$ cat src/rtl/sort_pkg.sv
// Purpose : shared ALU/decoder codes and FSM state encoding for the sort sequencer.
// Latency : n/a (constants and a width helper only).
// Backpr. : n/a.
package sort_pkg;

    // ALU operation codes understood by the existing datapath ALU
    localparam logic [2:0] ALU_PASSA = 3'b000;
    localparam logic [2:0] ALU_SUB   = 3'b001;
    localparam logic [2:0] ALU_PASSB = 3'b101;

    // Write-decoder code that suppresses the register-file write
    localparam logic [3:0] DECO_NOWRITE = 4'b1000;

    // Sequencer states
    localparam logic [2:0] ST_IDLE = 3'd0;
    localparam logic [2:0] ST_CMP  = 3'd1;
    localparam logic [2:0] ST_SWP0 = 3'd2;
    localparam logic [2:0] ST_SWP1 = 3'd3;
    localparam logic [2:0] ST_SWP2 = 3'd4;
    localparam logic [2:0] ST_PASS = 3'd5;
    localparam logic [2:0] ST_DONE = 3'd6;

    // Loop-counter width: enough to index NREG elements, never zero bits
    function automatic int cnt_width(input int n);
        return (n > 1) ? $clog2(n) : 1;
    endfunction

endpackage

$ cat src/rtl/sort_loop_counter.sv
// Purpose : pass index i, compare index j and the per-pass swapped flag of the bubble sort.
// Latency : controls take effect on the next clk edge; flags are combinational from state.
// Backpr. : none; the FSM drives the controls every cycle.
// Ports   : clk/highRst; clr_all_i, inc_j_i, next_pass_i, set_swapped_i controls;
//           j_o index, swapped_o flag, last_cmp_o (j == NREG-2-i), last_pass_o (i == NREG-2).
module sort_loop_counter
    import sort_pkg::*;
#(
    parameter int NREG = 5,
    parameter int CW   = cnt_width(NREG)
) (
    input  logic          clk,
    input  logic          highRst,
    input  logic          clr_all_i,
    input  logic          inc_j_i,
    input  logic          next_pass_i,
    input  logic          set_swapped_i,
    output logic [CW-1:0] j_o,
    output logic          swapped_o,
    output logic          last_cmp_o,
    output logic          last_pass_o
);

    // One extra bit so i+j and NREG-2 cannot wrap
    localparam int LW = CW + 1;
    localparam logic [LW-1:0] LAST = LW'(NREG - 2);

    logic [CW-1:0] i_q, i_d;
    logic [CW-1:0] j_q, j_d;
    logic          swapped_q, swapped_d;

    always_ff @(posedge clk) begin
        if (highRst) begin
            i_q       <= '0;
            j_q       <= '0;
            swapped_q <= 1'b0;
        end else begin
            i_q       <= i_d;
            j_q       <= j_d;
            swapped_q <= swapped_d;
        end
    end

    always_comb begin
        i_d       = i_q;
        j_d       = j_q;
        swapped_d = swapped_q;
        if (clr_all_i) begin
            i_d       = '0;
            j_d       = '0;
            swapped_d = 1'b0;
        end else if (next_pass_i) begin
            i_d       = i_q + CW'(1);
            j_d       = '0;
            swapped_d = 1'b0;
        end else begin
            if (inc_j_i) begin
                j_d = j_q + CW'(1);
            end
            if (set_swapped_i) begin
                swapped_d = 1'b1;
            end
        end
    end

    // j == NREG-2-i rewritten as i+j == NREG-2 so no subtraction can underflow
    assign last_cmp_o  = (({1'b0, i_q} + {1'b0, j_q}) == LAST);
    assign last_pass_o = ({1'b0, i_q} == LAST);
    assign j_o         = j_q;
    assign swapped_o   = swapped_q;

endmodule

$ cat src/rtl/sort_sequencer.sv
// Purpose : bubble-sort sequencer driving register-file/ALU selects to sort NREG regs in place.
// Latency : compares + 3*swaps + passes + 1 cycles from the start edge to the sDone cycle.
// Backpr. : none; sStart is ignored while busy, Moore outputs decoded from registered state.
// Ports   : clk, highRst (sync, active-high), sStart, sNegative/sZero ALU flags in;
//           sSelDecoA/B read codes, sSelDecoC write code, sSelAlu, sBusy, sDone out.
module sort_sequencer
    import sort_pkg::*;
#(
    parameter int NREG          = 5,
    parameter int SELECTIONALU  = 3,
    parameter int SELECTIONDECO = 4,
    parameter int BASE          = 0,
    parameter int TMP           = 5
) (
    input  logic                     clk,
    input  logic                     highRst,
    input  logic                     sStart,
    input  logic                     sNegative,
    input  logic                     sZero,
    output logic [SELECTIONDECO-1:0] sSelDecoA,
    output logic [SELECTIONDECO-1:0] sSelDecoB,
    output logic [SELECTIONDECO-1:0] sSelDecoC,
    output logic [SELECTIONALU-1:0]  sSelAlu,
    output logic                     sBusy,
    output logic                     sDone
);

    localparam int CW = cnt_width(NREG);
    localparam logic [SELECTIONDECO-1:0] NOWR    = SELECTIONDECO'(DECO_NOWRITE);
    localparam logic [SELECTIONDECO-1:0] TMP_SEL = SELECTIONDECO'(TMP);
    localparam logic [SELECTIONDECO-1:0] BASE_SEL = SELECTIONDECO'(BASE);

    logic [2:0]    state_q, state_d;
    logic          clr_all, inc_j, next_pass, set_swapped;
    logic [CW-1:0] j;
    logic          swapped, last_cmp, last_pass;
    logic          greater;

    logic [SELECTIONDECO-1:0] sel_j, sel_j1;

    sort_loop_counter #(
        .NREG (NREG),
        .CW   (CW)
    ) u_cnt (
        .clk           (clk),
        .highRst       (highRst),
        .clr_all_i     (clr_all),
        .inc_j_i       (inc_j),
        .next_pass_i   (next_pass),
        .set_swapped_i (set_swapped),
        .j_o           (j),
        .swapped_o     (swapped),
        .last_cmp_o    (last_cmp),
        .last_pass_o   (last_pass)
    );

    // R[j] - R[j+1] > 0 ; equal values fall through, which keeps the sort stable
    assign greater = !sNegative && !sZero;

    assign sel_j  = BASE_SEL + SELECTIONDECO'(j);
    assign sel_j1 = sel_j + SELECTIONDECO'(1);

    always_ff @(posedge clk) begin
        if (highRst) begin
            state_q <= ST_IDLE;
        end else begin
            state_q <= state_d;
        end
    end

    always_comb begin
        state_d     = state_q;
        clr_all     = 1'b0;
        inc_j       = 1'b0;
        next_pass   = 1'b0;
        set_swapped = 1'b0;
        case (state_q)
            ST_IDLE: begin
                if (sStart) begin
                    if (NREG <= 1) begin
                        state_d = ST_DONE;
                    end else begin
                        clr_all = 1'b1;
                        state_d = ST_CMP;
                    end
                end
            end
            ST_CMP: begin
                if (greater) begin
                    state_d = ST_SWP0;
                end else if (!last_cmp) begin
                    inc_j = 1'b1;
                end else begin
                    state_d = ST_PASS;
                end
            end
            ST_SWP0: state_d = ST_SWP1;
            ST_SWP1: state_d = ST_SWP2;
            ST_SWP2: begin
                set_swapped = 1'b1;
                if (!last_cmp) begin
                    inc_j   = 1'b1;
                    state_d = ST_CMP;
                end else begin
                    state_d = ST_PASS;
                end
            end
            ST_PASS: begin
                // No swap in this pass means the array is already ordered
                if (!swapped || last_pass) begin
                    state_d = ST_DONE;
                end else begin
                    next_pass = 1'b1;
                    state_d   = ST_CMP;
                end
            end
            ST_DONE: state_d = ST_IDLE;
            default: state_d = ST_IDLE;
        endcase
    end

    // Moore output decode
    always_comb begin
        sSelDecoA = '0;
        sSelDecoB = '0;
        sSelDecoC = NOWR;
        sSelAlu   = SELECTIONALU'(ALU_PASSA);
        sBusy     = (state_q != ST_IDLE);
        sDone     = 1'b0;
        case (state_q)
            ST_CMP: begin
                sSelDecoA = sel_j;
                sSelDecoB = sel_j1;
                sSelAlu   = SELECTIONALU'(ALU_SUB);
            end
            ST_SWP0: begin
                sSelDecoA = sel_j;
                sSelDecoC = TMP_SEL;
            end
            ST_SWP1: begin
                sSelDecoB = sel_j1;
                sSelAlu   = SELECTIONALU'(ALU_PASSB);
                sSelDecoC = sel_j;
            end
            ST_SWP2: begin
                sSelDecoA = TMP_SEL;
                sSelDecoC = sel_j1;
            end
            ST_DONE: sDone = 1'b1;
            default: ;
        endcase
    end

endmodule
$ cat config.mk
export PLATFORM = asap7
export DESIGN_NAME = sort_sequencer
export DESIGN_NICKNAME = d
export VERILOG_FILES = /design/src/rtl/sort_pkg.sv /design/src/rtl/sort_loop_counter.sv /design/src/rtl/sort_sequencer.sv
export SDC_FILE = /design/constraint.sdc
export NUM_CORES = 1
export LEC_CHECK = 0
export ABC_AREA = 1
export BUFFER_PORTS_ARGS = -buffer_cell BUFx2_ASAP7_75t_R
export CORE_MARGIN = 1
export CORE_UTILIZATION = 54
export CORNER = TC
export DETAILED_ROUTE_END_ITERATION = 6
export PLACE_DENSITY = 0.8
export SLEW_MARGIN = 20
export SYNTH_ARGS = -nofsm -noshare
export SYNTH_HDL_FRONTEND = slang
export SYNTH_SLANG_ARGS = --single-unit
export TNS_END_PERCENT = 10
$ cat constraint.sdc
# times in ps, capacitances in fF
create_clock -name clk -period 250 [get_ports clk]
set_clock_uncertainty 5 [all_clocks]
set_input_delay 25 -clock clk [delete_from_list [all_inputs] [get_ports clk]]
set_output_delay 25 -clock clk [all_outputs]
set_load 5 [all_outputs]
# After elaboration in Yosys (flattened, before gate mapping)
# Cells that the tools add are included.
# word_totals
out_inout_bits	17
wordCells	49
input_bits	5
ff_bits	10
# classes
eq_ne	10
addsub	4
n_reduce_logical	12
muxes	19
# op_table
operator	count
$pmux 3 s6	1
$mux 3	5
$pmux 3 s2	2
$pmux 4 s3	1
$eq 3x2->1 const B	3
$eq 3x3->1 const B	3
$mux 1	8
$add 3x1->3 const B	2
$reduce_or 2->1	3
$add 3x1->4 const B	1
$add 3x3->4	1
$eq 4x2->1 const B	1
$mux 4	1
$eq 3x1->1 const B	1
$logic_not 1->1	3
$logic_not 3->1	1
$ne 3x3->1 const B	1
$reduce_bool 3->1	1
$reduce_or 3->1	1
$ne 2x2->1 const B	1
$pmux 1 s2	1
$reduce_and 2->1	1
$logic_and 1x1->1	1
$logic_or 1x1->1	1

# Longest topological paths before layout
# depth
depth_word	5
ltp_mapped	7
depth_no_buf	6

# By module
# A second synthesis with hierarchy kept.
# unflattened
hier_cells	114
hier_area_um2	12.991
# modules_own_cells
mod	area_per_inst_um2	n_inst	cells_each	seq_area_each_um2
sort_sequencer	7.217	1	69	0.875
sort_loop_counter	5.774	1	45	2.041

# Least setup slack after synthesis
# Ideal clock, no wire load.
# synth_timing
kind	register to output
start	register state_q[0]
end	output port sSelDecoC[1]
t_arrival_ps	203.3
path_buffers	0
t_required_ps	220.0
path_slack_ps	16.7
stages_incl_launch_ff	5
cell_sequence	DFFHQNx1 INVx3 NAND2x1 INVx2 AO32x1
# synth_via
elab_chain_len	2
word_cells_on_any_way	4
cone_classes	eq/ne (3); mux (1)
# synth_lines
element	line_no	rtl
start: declaration	sort_sequencer.sv:33	logic [2:0] state_q, state_d;
start signal: assignment	sort_sequencer.sv:67	state_q <= state_d;
$eq 3x3->1 or $eq 3x2->1 (tied branches)	sort_sequencer.sv:130	case (state_q)
$pmux 4 s3 *	sort_sequencer.sv:130	
end: declaration	sort_sequencer.sv:22	output logic [SELECTIONDECO-1:0] sSelDecoC,
# Mark *: on every way between the ends. The rest lies on a longest branch, timed or not.

# Final worst setup path
# layout_timing
start	register state_q[2]
end	output port sSelDecoC[0]
# Same word-level chain as after synthesis.

==> flow_summary_export.csv <==
group,metric,value,unit
die,top_level_ports,22,
logic_synthesis,synth.largest_area_cell,"DFFHQNx1",
worst_setup_path,critical_path_arrival,240,ps
grt,largest_net_degree_at_the_start_of_global_routing,7,
die,dieArea,48.7,µm²
sta,finalCriticalPeriod,270,ps
logic_synthesis,synth_adder_area_share,0,%
pwr,pwr-share-comb,47.1,%
die,floorplan.die.height,6.98,µm
sta,final-hold-violation-count,0,
logic_synthesis,synth_warn,1,
logic_synthesis,yosys.area_share.xor_xnor,4.90,%
sta,rsz0062_at_grt,"true",
cells_and_area,final_cells,179,
detailed_routing,m3RoutedLength,125,µm
logic_synthesis,synth_largest_type_area_fraction,21.8,%
die,die_span_x,6.98,µm
die,fp-row-count,18,
clock_network,max-clock-path-buffers,2,
pwr,totalPowerFinal,0.154,mW
clock_network,worst_setup_hold_path_clk_slew,19,ps
cells_and_area,area_growth_syn_to_layout,31.3,%
sta,max_freq,3700,MHz
placed_design,port_buffers,19,
placed_design,dpl.hpwl,207,µm
logic_synthesis,synth.avg_cell_area,0.123,µm²
outcome,status,"finished with violations",
die,initial_core_util,56.1,%
logic_synthesis,yosys.area_share.simple,39.9,%
sta,setup_viol,6,
logic_synthesis,biggest_area_contributors_in_the_synthesized_netlist,"DFFHQNx1 (22%), NOR2x1 (9.8%), NAND3x1 (7.2%)",
clock_network,tritoncts,"built",
logic_synthesis,synth_flop_cell,"DFFHQNx1",
worst_setup_path,worst_path_fanout_max,4,
detailed_routing,routed_wirelength,252,µm
pwr,cellPowerDensity,8740,nW/µm²
min_path,hp-class,"in2reg",
logic_synthesis,main_combinational_cell_family_by_area_after_synthesis,"simple AND/OR/NAND/NOR gates",
grt,global_route_wire_length_before_repair,421,µm
detailed_routing,first_pass_iters,2,
grt,grt_overflow,0,
logic_synthesis,yosys.cell_types.count,31,
detailed_routing,post_drt_via_cell_ratio,5.57,
detailed_routing,detail_route.wl_per_cell,1.41,µm
flow_run,max-cap-violations,0,
worst_setup_path,timing_worst_setup_path_type,"reg2out",
clock_network,cts_buffers,3,
logic_synthesis,share_of_the_synthesized_area_in_compound_gates_ao_oa_aoi_oai,21.1,%
detailed_routing,wirelength_m2,101,µm
cells_and_area,diode_insertion_count_for_antenna_repair,0,
grt,via_count_of_the_first_global_routing_pass,981,
pwr,netSwitchingPower,0.0595,mW
sta,layout_worst_path_cycle_share,108,%
logic_synthesis,synth_sequential_area_ratio,21.8,%
sta,setup_tns,-104,ps
die,design.core.area,23.9,µm²
clock_network,clock-root-buffer,"BUFx2",
clock_network,worstSkewPairLatency,39,ps
cells_and_area,final_net_count,150,
detailed_routing,wl_m4,16,µm
logic_synthesis,synth-seq-cells,10,
detailed_routing,number_of_design_rule_violations_left_by_the_first_detailed_router_iteration,12,
cells_and_area,final_layout_size_suffix_gt1_share,49.7,%
logic_synthesis,synthesis.area,13.4,µm²
pwr,switching_share_of_total_power,38.7,%
grt,groute.usage.overall,6.61,%
detailed_routing,drc,0,
placed_design,gp_congestion,0.478,
logic_synthesis,yosys.cell_count.top_type,"NOR2x1",
pwr,seq_power_share,35.1,%
clock_network,cts.hold.buffers_added,0,
pwr,power.internal,0.0943,mW
worst_setup_path,critical_path.endpoint_type,"output port",
pwr,clock_group_share_of_total_power,17.8,%
logic_synthesis,asyncSetResetFlopFracSynth,0,%
sta,timing.slew.headroom,78.2,%
cells_and_area,postLayoutCoreUtil,73.7,%
sta,worst_hold_slack,10.2,ps
detailed_routing,num_vias,997,
logic_synthesis,postSynthCellCount,109,
sta,worstMarginPinSlew,69.6,ps
logic_synthesis,netlist_top_cells_count,"NOR2x1 (15), INVx1 (11), DFFHQNx1 (10)",
sta,total_count_of_max_transition_violations_in_the_final_report,0,
outcome,violations,"setup timing",
placed_design,place.detailed.instances,169,
worst_setup_path,timing.critical_path.required,220,ps
clock_network,clock-sinks,10,
sta,post-route-worst-setup-slack,-20.0,ps
detailed_routing,drtAntennaViolNets,0,
cells_and_area,layout.filler_cells,128,
clock_network,h-tree-depth,1,
pwr,irDropWorstVdd,3800,µV
worst_setup_path,crit_path_start_kind,"register",
pwr,leakage,18.9,nW
[layout by cell type, fill, tap and decap left out, types with 3 or more instances in the layout]
cell / count
AND2x2: 4
AND3x1: 4
AO21x1: 6
AOI21x1: 6
BUFx2: 9
BUFx3: 20
BUFx6f: 8
DFFHQNx1: 6
DFFHQNx2: 4
INVx1: 10
INVx2: 3
NAND2x1: 4
NAND2x2: 3
NAND3x1: 6
NOR2x1: 15
NOR2x2: 3
OA21x2: 4
OAI21x1: 7
XOR2x2: 3
[critical path, cell delays in order, from the launching register on]
cell and delay [ps]:
DFFHQNx2 68, BUFx6f 24, INVx5 7, NAND3x2 18, INVx2 13, OR3x1 29
OA21x2 20, BUFx6f 20
[routing by layer]
metal  share of wire [%]  up-vias  track usage (%)
M1                     -      415                -
M2                    40      527             13.8
M3                    50       41             13.8
M4                   6.3       14             1.70
M5                   3.2        0             2.78
M6                     0        0                0
M7                     0        -                0
[registers in the layout, indices dropped and copies added, names as in the netlist]
signal           count
state_q              3
u_cnt.i_q            3
u_cnt.j_o            3
u_cnt.swapped_o      1
[repair_timing]
| item | CTS | global route |
|---|---|---|
| gates resized for setup | 25 | 5 |
| pin swaps | 7 | 3 |
| setup endpoints to repair | 12 | 12 |
| endpoints found under the hold margin | 0 | 0 |
| setup buffers | 1 | 6 |
[cell families (layout without fill, tap and decap cells)]
kind of cell              count (synthesis)  after routing
DFF                                      10             10
other                                     1              2
and+or+nand+nor                          46             46
xor gates and xnor gates                  4              4
AOI/OAI and AO/OA                        26             26
buffers and inverters                    22             55
[area by class of cell]
type / instances / area [µm²] / share of cell area [%]
tap: 36 / 1.05 / 5.97
timing repair buffer: 35 / 3.47 / 19.7
inverter: 17 / 0.948 / 5.39
clock buffer: 3 / 0.219 / 1.24
sequential: 10 / 2.97 / 16.9
tie: 2 / 0.0875 / 0.497
multi-input combinational: 76 / 8.85 / 50.3
[power by group through the flow]
stage,registers (mW),logic [mW],clock network (mW)
floorplan,0.0552,0.0506,0
finish,0.0540,0.0724,0.0274
detailed placement,0.0565,0.0617,0
CTS,0.0552,0.0660,0.0275
global route,0.0540,0.0752,0.0296
global placement,0.0564,0.0611,0
[per-stage QoR]
stage               cell area, µm²  worst slack (ps)
detailed placement            16.0              7.51
global placement              16.0              10.7
CTS                           16.8             -25.3
global route                  17.6             -27.2
floorplan                     13.4              16.7
finish                        17.6             -20.0
[worst paths after layout]
kind                    from              end  slack, ps  depth (start not counted)
min                  highRst       state_q[1]         10                          3
min reg2reg  u_cnt.swapped_o  u_cnt.swapped_o         55                          1
max reg2reg       state_q[2]     u_cnt.j_o[0]          5                          9
max               state_q[2]     sSelDecoC[0]        -20                          7
Note: power is estimated with default switching activity, not from simulation.
